--- src/rtl/mux4_rr_arbiter_if.sv ---
// +------------------------------------------------------------------+
// | Module   : mux4_rr_arbiter_if                                     |
// | Brief    : Request/data/grant and output-channel bundle between   |
// |            four requesters and the round-robin 4:1 arbiter.       |
// |            MUX_ARB_LOCK_EN adds the lock signal.                   |
// | Revision : 1.0  initial release                                   |
// +------------------------------------------------------------------+
`default_nettype none

interface mux4_rr_arbiter_if #(
  parameter int DATA_W = 1
);
  logic [3:0]        req;
  logic [DATA_W-1:0] a;
  logic [DATA_W-1:0] b;
  logic [DATA_W-1:0] c;
  logic [DATA_W-1:0] d;
  logic              out_ready;
  logic [3:0]        gnt;
  logic [1:0]        sel;
  logic              out_valid;
  logic [DATA_W-1:0] out_data;
  logic              busy;
`ifdef MUX_ARB_LOCK_EN
  logic              lock;

  // Requester/downstream side
  modport master (
    output req, a, b, c, d, out_ready, lock,
    input  gnt, sel, out_valid, out_data, busy
  );

  // Arbiter side
  modport slave (
    input  req, a, b, c, d, out_ready, lock,
    output gnt, sel, out_valid, out_data, busy
  );
`else
  // Requester/downstream side
  modport master (
    output req, a, b, c, d, out_ready,
    input  gnt, sel, out_valid, out_data, busy
  );

  // Arbiter side
  modport slave (
    input  req, a, b, c, d, out_ready,
    output gnt, sel, out_valid, out_data, busy
  );
`endif
endinterface

`default_nettype wire

--- src/rtl/mux4_rr_arbiter.sv ---
// +------------------------------------------------------------------+
// | Module   : mux4_rr_arbiter                                        |
// | Brief    : Round-robin scheduler for a shared 4:1 select path.    |
// |            Grants one requester at a time, drives the registered  |
// |            select and forwards the granted data on a valid/ready  |
// |            channel with at most MAX_BURST beats per grant.        |
// |            Optional feature macro: MUX_ARB_LOCK_EN (lock input    |
// |            holds the grant beyond the burst limit).               |
// | Revision : 1.0  initial release                                   |
// +------------------------------------------------------------------+
`default_nettype none

module mux4_rr_arbiter #(
  parameter int DATA_W    = 1,
  parameter int MAX_BURST = 4
) (
  input  wire logic          clk,
  input  wire logic          rst_n,
  mux4_rr_arbiter_if.slave   bus
);

  localparam int BEAT_W = $clog2(MAX_BURST) + 1;

  localparam logic [0:0]        c_st_idle   = 1'b0;
  localparam logic [0:0]        c_st_grant  = 1'b1;
  localparam logic [BEAT_W-1:0] c_last_beat = BEAT_W'(MAX_BURST - 1);

  logic [0:0]        r_state;
  logic [1:0]        r_sel;
  logic [3:0]        r_gnt;
  logic [1:0]        r_last_sel;
  logic [BEAT_W-1:0] r_beat_cnt;

  logic [0:0]        w_nxt_state;
  logic [1:0]        w_nxt_sel;
  logic [3:0]        w_nxt_gnt;
  logic [1:0]        w_nxt_last_sel;
  logic [BEAT_W-1:0] w_nxt_beat_cnt;

  logic              w_win_found;
  logic [1:0]        w_win;
  logic              w_busy;
  logic              w_req_sel;
  logic              w_out_valid;
  logic              w_xfer;
  logic              w_burst_done;
  logic              w_beat_sat;
  logic [DATA_W-1:0] w_out_data;

  // Round-robin search: lowest offset (1..4) from last_sel with req set wins.
  // Scanning offsets from high to low lets the nearest hit overwrite the rest.
  always_comb begin
    w_win_found = 1'b0;
    w_win       = 2'd0;
    for (int i = 3; i >= 0; i--) begin
      if (bus.req[r_last_sel + 2'(i + 1)]) begin
        w_win_found = 1'b1;
        w_win       = r_last_sel + 2'(i + 1);
      end
    end
  end

  // Burst expiry; with lock enabled the counter saturates and expiry waits for lock to fall.
  always_comb begin
`ifdef MUX_ARB_LOCK_EN
    w_burst_done = !bus.lock && (r_beat_cnt >= c_last_beat);
    w_beat_sat   = (r_beat_cnt >= c_last_beat);
`else
    w_burst_done = (r_beat_cnt == c_last_beat);
    w_beat_sat   = 1'b0;
`endif
  end

  // State register: all arbiter state, cleared asynchronously.
  always_ff @(posedge clk or negedge rst_n) begin
    if (!rst_n) begin
      r_state    <= c_st_idle;
      r_sel      <= 2'b00;
      r_gnt      <= 4'b0000;
      r_last_sel <= 2'b11;
      r_beat_cnt <= '0;
    end else begin
      r_state    <= w_nxt_state;
      r_sel      <= w_nxt_sel;
      r_gnt      <= w_nxt_gnt;
      r_last_sel <= w_nxt_last_sel;
      r_beat_cnt <= w_nxt_beat_cnt;
    end
  end

  // Next-state logic: arbitrate in IDLE, count beats and decide exit in GRANT.
  always_comb begin
    w_nxt_state    = r_state;
    w_nxt_sel      = r_sel;
    w_nxt_gnt      = r_gnt;
    w_nxt_last_sel = r_last_sel;
    w_nxt_beat_cnt = r_beat_cnt;
    case (r_state)
      c_st_idle: begin
        w_nxt_gnt = 4'b0000;
        if (w_win_found) begin
          w_nxt_state    = c_st_grant;
          w_nxt_sel      = w_win;
          w_nxt_gnt      = 4'b0001 << w_win;
          w_nxt_last_sel = w_win;
          w_nxt_beat_cnt = '0;
        end
      end
      c_st_grant: begin
        if (!w_req_sel) begin
          // Requester withdrew: leave without transferring.
          w_nxt_state = c_st_idle;
          w_nxt_gnt   = 4'b0000;
        end else if (w_xfer) begin
          if (!w_beat_sat) begin
            w_nxt_beat_cnt = r_beat_cnt + 1'b1;
          end
          if (w_burst_done) begin
            w_nxt_state = c_st_idle;
            w_nxt_gnt   = 4'b0000;
          end
        end
      end
      default: begin
        w_nxt_state = c_st_idle;
        w_nxt_gnt   = 4'b0000;
      end
    endcase
  end

  // Output logic: valid follows the granted request, data muxed by registered sel.
  always_comb begin
    w_busy      = (r_state == c_st_grant);
    w_req_sel   = bus.req[r_sel];
    w_out_valid = w_busy && w_req_sel;
    w_xfer      = w_out_valid && bus.out_ready;
    case (r_sel)
      2'd0:    w_out_data = bus.a;
      2'd1:    w_out_data = bus.b;
      2'd2:    w_out_data = bus.c;
      default: w_out_data = bus.d;
    endcase
  end

  assign bus.gnt       = r_gnt;
  assign bus.sel       = r_sel;
  assign bus.busy      = w_busy;
  assign bus.out_valid = w_out_valid;
  assign bus.out_data  = w_out_data;

endmodule

`default_nettype wire

--- src/flat_wrapper.sv ---
// flat-port wrapper written by rule: the top's interface ports become plain ports
module mux4_rr_arbiter_flat 
#(
  parameter int DATA_W    = 1,
  parameter int MAX_BURST = 4
)
  (clk, rst_n, bus_req, bus_a, bus_b, bus_c, bus_d, bus_out_ready, bus_gnt, bus_sel, bus_out_valid, bus_out_data, bus_busy);
  mux4_rr_arbiter_if #(.DATA_W(DATA_W)) bus_i ();
  input  wire logic clk;
  input  wire logic rst_n;
  input wire logic [$bits(bus_i.req)-1:0] bus_req;
  input wire logic [$bits(bus_i.a)-1:0] bus_a;
  input wire logic [$bits(bus_i.b)-1:0] bus_b;
  input wire logic [$bits(bus_i.c)-1:0] bus_c;
  input wire logic [$bits(bus_i.d)-1:0] bus_d;
  input wire logic [$bits(bus_i.out_ready)-1:0] bus_out_ready;
  output wire logic [$bits(bus_i.gnt)-1:0] bus_gnt;
  output wire logic [$bits(bus_i.sel)-1:0] bus_sel;
  output wire logic [$bits(bus_i.out_valid)-1:0] bus_out_valid;
  output wire logic [$bits(bus_i.out_data)-1:0] bus_out_data;
  output wire logic [$bits(bus_i.busy)-1:0] bus_busy;
  assign bus_i.req = bus_req;
  assign bus_i.a = bus_a;
  assign bus_i.b = bus_b;
  assign bus_i.c = bus_c;
  assign bus_i.d = bus_d;
  assign bus_i.out_ready = bus_out_ready;
  assign bus_gnt = bus_i.gnt;
  assign bus_sel = bus_i.sel;
  assign bus_out_valid = bus_i.out_valid;
  assign bus_out_data = bus_i.out_data;
  assign bus_busy = bus_i.busy;
  mux4_rr_arbiter #(.DATA_W(DATA_W), .MAX_BURST(MAX_BURST)) u_core (.clk(clk), .rst_n(rst_n), .bus(bus_i));
endmodule
--- config.mk ---
export PLATFORM = ihp-sg13g2
export DESIGN_NAME = mux4_rr_arbiter_flat
export DESIGN_NICKNAME = d
export VERILOG_FILES = /design/src/rtl/mux4_rr_arbiter_if.sv /design/src/rtl/mux4_rr_arbiter.sv /design/src/flat_wrapper.sv
export SDC_FILE = /design/constraint.sdc
export NUM_CORES = 1
export LEC_CHECK = 0
export ABC_AREA = 1
export BUFFER_PORTS_ARGS = -buffer_cell sg13g2_buf_1
export CAP_MARGIN = 20
export CORE_AREA = 18 18 81 84
export DETAILED_ROUTE_END_ITERATION = 7
export DIE_AREA = 0 0 99 102
export PLACE_DENSITY = 0.61
export RECOVER_POWER = 50
export SYNTH_ARGS = -nofsm -noshare
export SYNTH_HDL_FRONTEND = slang
export SYNTH_SLANG_ARGS = --single-unit
--- constraint.sdc ---
create_clock -name clk -period 1.2 [get_ports clk]
set_input_delay 0.24 -clock clk [delete_from_list [all_inputs] [get_ports clk]]
set_output_delay 0.24 -clock clk [all_outputs]
set_load 0.005 [all_outputs]
==> results of run 1 <==
state kept, by name, summed over array words and instances, names as in the netlist:
name               cells
u_core.bus.busy        1
u_core.bus.gnt         4
u_core.bus.sel         2
u_core.r_beat_cnt      3
u_core.r_last_sel      2
cell usage after synthesis (3+ instances only):
cell type and instances:
nand2_2 6, nor2b_1 3, o21ai_1 12, nand2b_1 4, inv_1 14, dfrbpq_1 12
nand3_1 5, nor2_1 8, nand2_1 34, a21oi_1 5
layer usage:
metal	GRT usage [%]	vias to the layer above	wire length (um)
Metal1	-	400	-
Metal2	9.03	309	1230
Metal3	6.09	9	1250
Metal4	0	0	91
Metal5	0	-	0
cell usage in the layout, fill, tap and decap left out:
master,netlist,final
a21oi_1,5,5
a22oi_1,1,1
buf_1,0,24
buf_2,0,4
dfrbpq_1,12,9
dfrbpq_2,0,3
inv_1,14,12
inv_2,1,3
inv_8,1,1
nand2_1,34,32
nand2_2,6,8
nand2b_1,4,4
nand3_1,5,5
nor2_1,8,7
nor2_2,1,2
nor2b_1,3,3
o21ai_1,12,12
xnor2_1,1,1
worst min-delay path: cells and delay by family (launching register included):
family | cells | cell delay [ns]
DFF | 1 | 0.19
and+or+nand+nor | 2 | 0.08
layout make-up:
type                            instances  area, um2  area share, %
Sequential cell                        12        593           37.3
Timing Repair Buffer                   25        183           11.5
Multi-Input combinational cell         80        680           42.8
Clock buffer                            3       27.2           1.71
Inverter                               16        105           6.62
what timing repair did:
action	in CTS	in global routing
gates resized for setup	2	6
hold buffers	0	0
pin swaps	0	2
gates cloned	0	0
endpoints found under the hold margin	0	0
setup buffers	0	4
setup endpoints to repair	1	13
path summary, 6_finish.rpt:
| kind | startpoint | endpoint | slack [ns] | depth (start not counted) |
|---|---|---|---|---|
| worst min register to register | u_core.bus.gnt[0] | u_core.bus.gnt[0] | 0.30 | 2 |
| worst min-delay path | u_core.bus.gnt[0] | u_core.bus.gnt[0] | 0.30 | 2 |
| max in group asynchronous | rst_n | u_core.bus.gnt[1] | 0.59 | 2 |
| worst max-delay path | u_core.bus.sel[0] | bus_out_valid | 0.09 | 7 |
| min in group asynchronous | rst_n | u_core.bus.sel[1] | 0.36 | 1 |
| worst max register to register | u_core.r_last_sel[0] | u_core.bus.gnt[2] | 0.13 | 8 |
cells by family (layout without fill, tap and decap cells):
family | after synthesis | count (layout) | synth area share [%]
simple gates | 61 | 61 | 36.0
xor+xnor | 1 | 1 | 1.07
compound gates | 18 | 18 | 12.1
flops | 12 | 12 | 43.3
buf+inv | 16 | 44 | 7.48
power breakdown:
part	internal [uW]	switching [uW]
clock network	50.0	77.0
registers	791	112
logic	346	525
total	1190	714
stage by stage:
| step | area [um2] | std cells |
|---|---|---|
| after floorplan | 1360 | 108 |
| after global placement | 1510 | 129 |
| after detailed placement | 1510 | 129 |
| after CTS | 1550 | 132 |
| after global routing | 1590 | 136 |
| final | 1590 | 136 |
==> impl_metrics.env, run 1 <==
export IMPL_path_clk_slew_ns=0.07
export IMPL_antenna_found_initial=0
export IMPL_initial_utilization_pct=33.9
export IMPL_synth_cells=108
export IMPL_cts_tree="done"
export IMPL_synth_top_area_share_pct=43.3
export IMPL_setup_tns_final_ns=0
export IMPL_h_tree_depth=1
export IMPL_drtPass1Iterations=4
export IMPL_antenna_cells=0
export IMPL_cts_sinks=12
export IMPL_synth_area_leaders="dfrbpq_1, nand2_1, o21ai_1, inv_1, nand2_2"
export IMPL_layout_nets=149
export IMPL_drt_wl_total_um=2570
export IMPL_preCtsSetupSlack_ns=0.0321
export IMPL_cpLargestDelayFamily="simple AND/OR/NAND/NOR gates"
export IMPL_crit_path_max_incr_delay_ns=0.22
export IMPL_syn_area_um2=1360
export IMPL_yosysWarnings=1
export IMPL_cap_violations=0
export IMPL_gp_congestion=0.467
export IMPL_syn_area_per_cell_um2=12.6
export IMPL_grt_pass1_vias=725
export IMPL_drtIter0Drc=15
export IMPL_report_final_slew_viol_count=0
export IMPL_status="completed"
export IMPL_clock_latency_ns=0.17
export IMPL_grt_pass1_wl_um=4090
export IMPL_crit_fanout=5
export IMPL_std_cell_rows=17
export IMPL_dieArea_um2=10100
export IMPL_crit_chain="buf_1 -> nand2_1 -> nand3_1 -> nand3_1 -> nand2_1 -> inv_2 -> buf_1"
export IMPL_synth_seq_cells=12
export IMPL_io_buffers=19
export IMPL_drc=0
export IMPL_synth_net_count=119
export IMPL_fin_util_pct=39.6
export IMPL_grt_usage_pct=3.71
export IMPL_cts_buffer_depth=2
export IMPL_fin_crit_sh_pct=92.4
export IMPL_post_drt_wl_per_cell_um=18.9
export IMPL_worstSetupEndpointType="output pin"
export IMPL_drive_above_1_share_pct=15.4
export IMPL_top_level_ports=20
export IMPL_core_um2=4010
export IMPL_fin_crit_ns=1.11
export IMPL_ys_types=15
export IMPL_nFillCells=273
export IMPL_viasPerCell=5.28
export IMPL_cp_num_buf_inv=3
export IMPL_arrival_ns=0.87
export IMPL_antenna_left=0
export IMPL_root_buffer="buf_2"
export IMPL_die_y_um=102
export IMPL_gr_total_overflow=0
export IMPL_powerDensity_nw_per_um2=1200
export IMPL_min_delay_path_class="flop to flop"
export IMPL_worst_setup_path_type="flop to output pin"
export IMPL_finalPower_uw=1900
export IMPL_fin_skew_ns=0.00215
export IMPL_synth_main_ff_cell="dfrbpq_1"
export IMPL_rsz0062_at_grt="false"
export IMPL_ys_seq_area_share_pct=43.3
export IMPL_drv_fanout=0
export IMPL_tightest_slew_ns=0.196
export IMPL_grt_max_degree=8
export IMPL_vias=718
export IMPL_fmax_ghz=0.902
export IMPL_cts_buffers=3
export IMPL_hold_ws_ns=0.299
export IMPL_n_tap_cell=0
export IMPL_power_leakage_uw=0.154
export IMPL_hpwl_um=2080
export IMPL_syn2layout_area_growth_pct=17.0
export IMPL_finalHoldViolations=0
export IMPL_setup_viol=0
export IMPL_cp_start_kind="flop"
export IMPL_cp_slowest_cell="dfrbpq_2"
export IMPL_fp_dieW_um=99
export IMPL_required_ns=0.96
export IMPL_yosysTopAreaCell="dfrbpq_1"
export IMPL_fin_ws_ns=0.0914
export IMPL_irDropWorstVdd_mv=15.1
export IMPL_slew_headroom_pct=92.2
No activity file was read; power rests on OpenSTA's default activity.
==> run 2: changes to the inputs <==
BUFFER_PORTS_ARGS = not set   (was -buffer_cell sg13g2_buf_1)
DONT_BUFFER_PORTS = 1   (was not set)
PLACE_DENSITY = 0.55   (was 0.61)
==> impl_metrics.env, run 2 (synthesis gave the netlist of run 1 again) <==
export IMPL_grt_usage_pct=3.48
export IMPL_dieArea_um2=10100
export IMPL_drtIter0Drc=21
export IMPL_crit_fanout=6
export IMPL_vias=642
export IMPL_h_tree_depth=1
export IMPL_tightest_slew_ns=0.197
export IMPL_initial_utilization_pct=33.9
export IMPL_grt_pass1_vias=666
export IMPL_cp_slowest_cell="dfrbpq_2"
export IMPL_min_delay_path_class="input port to async pin"
export IMPL_viasPerCell=5.68
export IMPL_arrival_ns=0.81
export IMPL_slew_headroom_pct=92.1
export IMPL_root_buffer="buf_2"
export IMPL_fp_dieW_um=99
export IMPL_antenna_left=0
export IMPL_layout_nets=126
export IMPL_cp_start_kind="flop"
export IMPL_fmax_ghz=0.952
export IMPL_top_layer="Metal4"
export IMPL_post_drt_wl_per_cell_um=20.7
export IMPL_drt_wl_total_um=2340
export IMPL_hold_ws_ns=0.166
export IMPL_antenna_found_initial=0
export IMPL_nFillCells=274
export IMPL_reg2reg_from="u_core.r_last_sel[0]"
export IMPL_rsz0062_at_grt="false"
export IMPL_n_tap_cell=0
export IMPL_drtPass1Iterations=4
export IMPL_metal2_length_um=1070
export IMPL_final_common_cell="nand2_1"
export IMPL_finalHoldViolations=0
export IMPL_crit_path_max_incr_delay_ns=0.23
export IMPL_gp_congestion=0.466
export IMPL_syn2layout_area_growth_pct=3.74
export IMPL_cts_buffers=3
export IMPL_fin_skew_ns=0.00312
export IMPL_drv_fanout=0
export IMPL_postCtsHoldBufs=0
export IMPL_report_final_slew_viol_count=0
export IMPL_cp_num_buf_inv=2
export IMPL_setup_tns_final_ns=0
export IMPL_cts_tree="done"
export IMPL_final_cell_mix="nand2_1, inv_1, o21ai_1, dfrbpq_1, nor2_1"
export IMPL_fin_crit_sh_pct=87.5
export IMPL_cap_violations=0
export IMPL_status="completed"
export IMPL_setup_viol=0
export IMPL_clock_latency_ns=0.16
export IMPL_io_buffers=0
export IMPL_top_level_ports=20
export IMPL_fin_crit_ns=1.05
export IMPL_required_ns=0.96
export IMPL_drive_above_1_share_pct=14.2
export IMPL_path_clk_slew_ns=0.07
export IMPL_largest_reg_flops=4
export IMPL_cpLargestDelayFamily="simple AND/OR/NAND/NOR gates"
export IMPL_worst_setup_path_type="flop to output pin"
export IMPL_worstSetupEndpointType="output pin"
export IMPL_gr_total_overflow=0
export IMPL_die_y_um=102
export IMPL_dr_wl_metal4_um=10
export IMPL_core_um2=4010
export IMPL_crit_chain="inv_1 -> nor2_1 -> nand2_1 -> nand3_1 -> nand2_1 -> inv_1"
export IMPL_antenna_cells=0
export IMPL_wl_metal3_um=1260
export IMPL_crit_start="u_core.bus.sel[0]"
export IMPL_cts_buffer_depth=2
export IMPL_cts_sinks=12
export IMPL_std_cell_rows=17
export IMPL_drc=0
export IMPL_hpwl_um=1920
export IMPL_grt_pass1_wl_um=3920
export IMPL_grt_max_degree=13
-- run 2: worst paths after layout --
kind / end / slack (ns) / depth (start not counted)
worst max-delay path: bus_out_valid / 0.15 / 6
max in group asynchronous: u_core.r_beat_cnt[2] / 1.01 / 0
worst max register to register: u_core.bus.gnt[1] / 0.15 / 8
min in group clk: u_core.r_beat_cnt[0] / 0.21 / 2
worst min register to register: u_core.r_beat_cnt[0] / 0.32 / 1
worst min-delay path: u_core.bus.gnt[2] / 0.17 / 0
-- run 2: per-layer routing --
layer	vias up	global-route usage, %
Metal3	2	6.35
Metal2	281	7.66
Metal1	359	-
Metal4	0	0
Metal5	-	0
-- run 2: timing repair --
action	4_1_cts	5_1_grt
endpoints found under the hold margin	0	0
setup buffers	0	1
endpoints found under the setup margin	0	13
gates resized for setup	0	3
-- run 2: cell type report --
cell class	instances	area, um2	area share (%)
Timing Repair Buffer	2	16.3	1.16
Inverter	16	102	7.21
Clock buffer	3	27.2	1.93
Multi-Input combinational cell	80	673	47.7
Sequential cell	12	591	42.0
-- run 2: worst reg2reg max path, stage by stage, from the launching register on --
cell and delay (ns):
dfrbpq_2 0.27, xnor2_1 0.13, nor2b_1 0.15, nor2b_1 0.05
nand2_1 0.04, nand2b_1 0.09, inv_1 0.06, nand2_1 0.06
o21ai_1 0.09
-- run 2: stage by stage --
| stage | cells | cell area, um2 | setup slack (ns) | util, % |
|---|---|---|---|---|
| floorplan | 108 | 1360 | 0.148 | - |
| global placement | 109 | 1370 | 0.0839 | 34.1 |
| detailed placement | 109 | 1370 | 0.0269 | 34.1 |
| CTS | 112 | 1390 | 0.0178 | 34.8 |
| global route | 113 | 1410 | 0.0276 | 35.2 |
| finish | 113 | 1410 | 0.150 | 35.2 |
Power of run 2 is left out: the tool's default activity adds up to more than one toggle a clock period on the data nets, which glitch-free logic cannot reach.
==> run 3: changes to the inputs <==
CTS_BUF_LIST = sg13g2_buf_16   (was not set)
MAX_ROUTING_LAYER = Metal4   (was not set)
SKIP_CTS_REPAIR_TIMING = 1   (was not set)
==> impl_metrics.env, run 3 (synthesis gave the netlist of run 1 again) <==
export IMPL_status="completed"
export IMPL_antenna_left=0
export IMPL_fin_crit_ns=1.06
export IMPL_rsz0062_at_grt="false"
export IMPL_final_area_um2=1520
export IMPL_min_delay_path_class="input port to async pin"
export IMPL_final_cell_mix="nand2_1, inv_1, o21ai_1, dfrbpq_1, nor2_1"
export IMPL_top_level_ports=20
export IMPL_drt_wl_total_um=2310
export IMPL_hold_ws_ns=0.218
export IMPL_root_buffer="buf_16"
export IMPL_drv_fanout=0
export IMPL_viasPerCell=5.65
export IMPL_grt_usage_pct=4.78
export IMPL_grt_pass1_vias=665
export IMPL_crit_fanout=6
export IMPL_dieArea_um2=10100
export IMPL_report_final_slew_viol_count=0
export IMPL_fin_skew_ns=0.000291
export IMPL_gr_total_overflow=0
export IMPL_setup_viol=0
export IMPL_reg2reg_slack_ns=0.14
export IMPL_h_tree_depth=1
export IMPL_antenna_cells=0
export IMPL_path_clk_slew_ns=0.02
export IMPL_n_tap_cell=0
export IMPL_dr_wl_metal4_um=0
export IMPL_fin_crit_sh_pct=88.1
export IMPL_cp_start_kind="flop"
export IMPL_hpwl_um=1920
export IMPL_place_area_um2=1370
export IMPL_worst_setup_path_type="flop to flop"
export IMPL_gp_congestion=0.574
export IMPL_setup_tns_final_ns=0
export IMPL_clock_latency_ns=0.12
export IMPL_cts_sinks=12
export IMPL_syn2layout_area_growth_pct=11.6
export IMPL_std_cell_rows=17
export IMPL_initial_utilization_pct=33.9
export IMPL_fmax_ghz=0.946
export IMPL_slew_headroom_pct=91.9
export IMPL_cap_violations=0
export IMPL_grt_pass1_wl_um=3920
export IMPL_post_drt_wl_per_cell_um=20.5
export IMPL_core_um2=4010
export IMPL_arrival_ns=1.04
export IMPL_vias=639
export IMPL_fp_dieW_um=99
export IMPL_drive_above_1_share_pct=13.3
export IMPL_required_ns=1.18
export IMPL_finalHoldViolations=0
export IMPL_tightest_slew_ns=0.204
export IMPL_cts_buffers=3
export IMPL_io_buffers=0
export IMPL_drtIter0Drc=24
export IMPL_drtPass1Iterations=3
export IMPL_layout_nets=126
export IMPL_die_y_um=102
export IMPL_cts_buffer_depth=2
export IMPL_cts_tree="done"
export IMPL_drc=0
export IMPL_final_common_cell="nand2_1"
export IMPL_largest_reg_flops=4
export IMPL_grt_max_degree=13
export IMPL_wl_metal3_um=1230
export IMPL_worstSetupEndpointType="flop"
export IMPL_metal2_length_um=1090
export IMPL_antenna_found_initial=0
-- run 3: path summary, 6_finish.rpt --
kind                                        end                 start  cells past startpoint
max in group asynchronous     u_core.bus.sel[1]                 rst_n                      0
min in group clk           u_core.r_beat_cnt[0]         bus_out_ready                      2
hold reg to reg            u_core.r_beat_cnt[0]  u_core.r_beat_cnt[0]                      1
hold / removal                u_core.bus.gnt[2]                 rst_n                      0
setup reg to reg              u_core.bus.gnt[3]     u_core.bus.sel[0]                      8
setup / recovery              u_core.bus.gnt[3]     u_core.bus.sel[0]                      8
-- run 3: worst max-delay path, cell delays in order (launching register included) --
cell and delay, ns:
dfrbpq_1 0.24, inv_1 0.08, nor2_1 0.09, nand2_1 0.06, nand3_1 0.06, nand2_1 0.07, a21oi_1 0.18, nand2_1 0.09
o21ai_1 0.05
-- run 3: layer usage --
layer   vias up  GRT usage [%]  share of wire (%)
Metal3        0           6.24                 53
Metal1      361              -                  -
Metal4        0              0                  0
Metal5        -              -                  0
Metal2      278           7.71                 47
-- run 3: layout make-up --
type | instances | area (um2)
repair buffers | 2 | 16.3
flip-flops and latches | 12 | 590
fillers | 261 | 2490
multi-input cells | 80 | 673
inverters | 16 | 102
clock buffers | 3 | 136
-- run 3: through the flow --
step	util (%)	instances	setup WS [ns]
final	37.8	113	0.143
after global routing	37.8	113	0.0260
after floorplan	-	108	0.148
after CTS	37.5	112	0.0307
after global placement	34.1	109	0.0839
after detailed placement	34.1	109	0.0269
Power of run 3 is left out for the same reason.
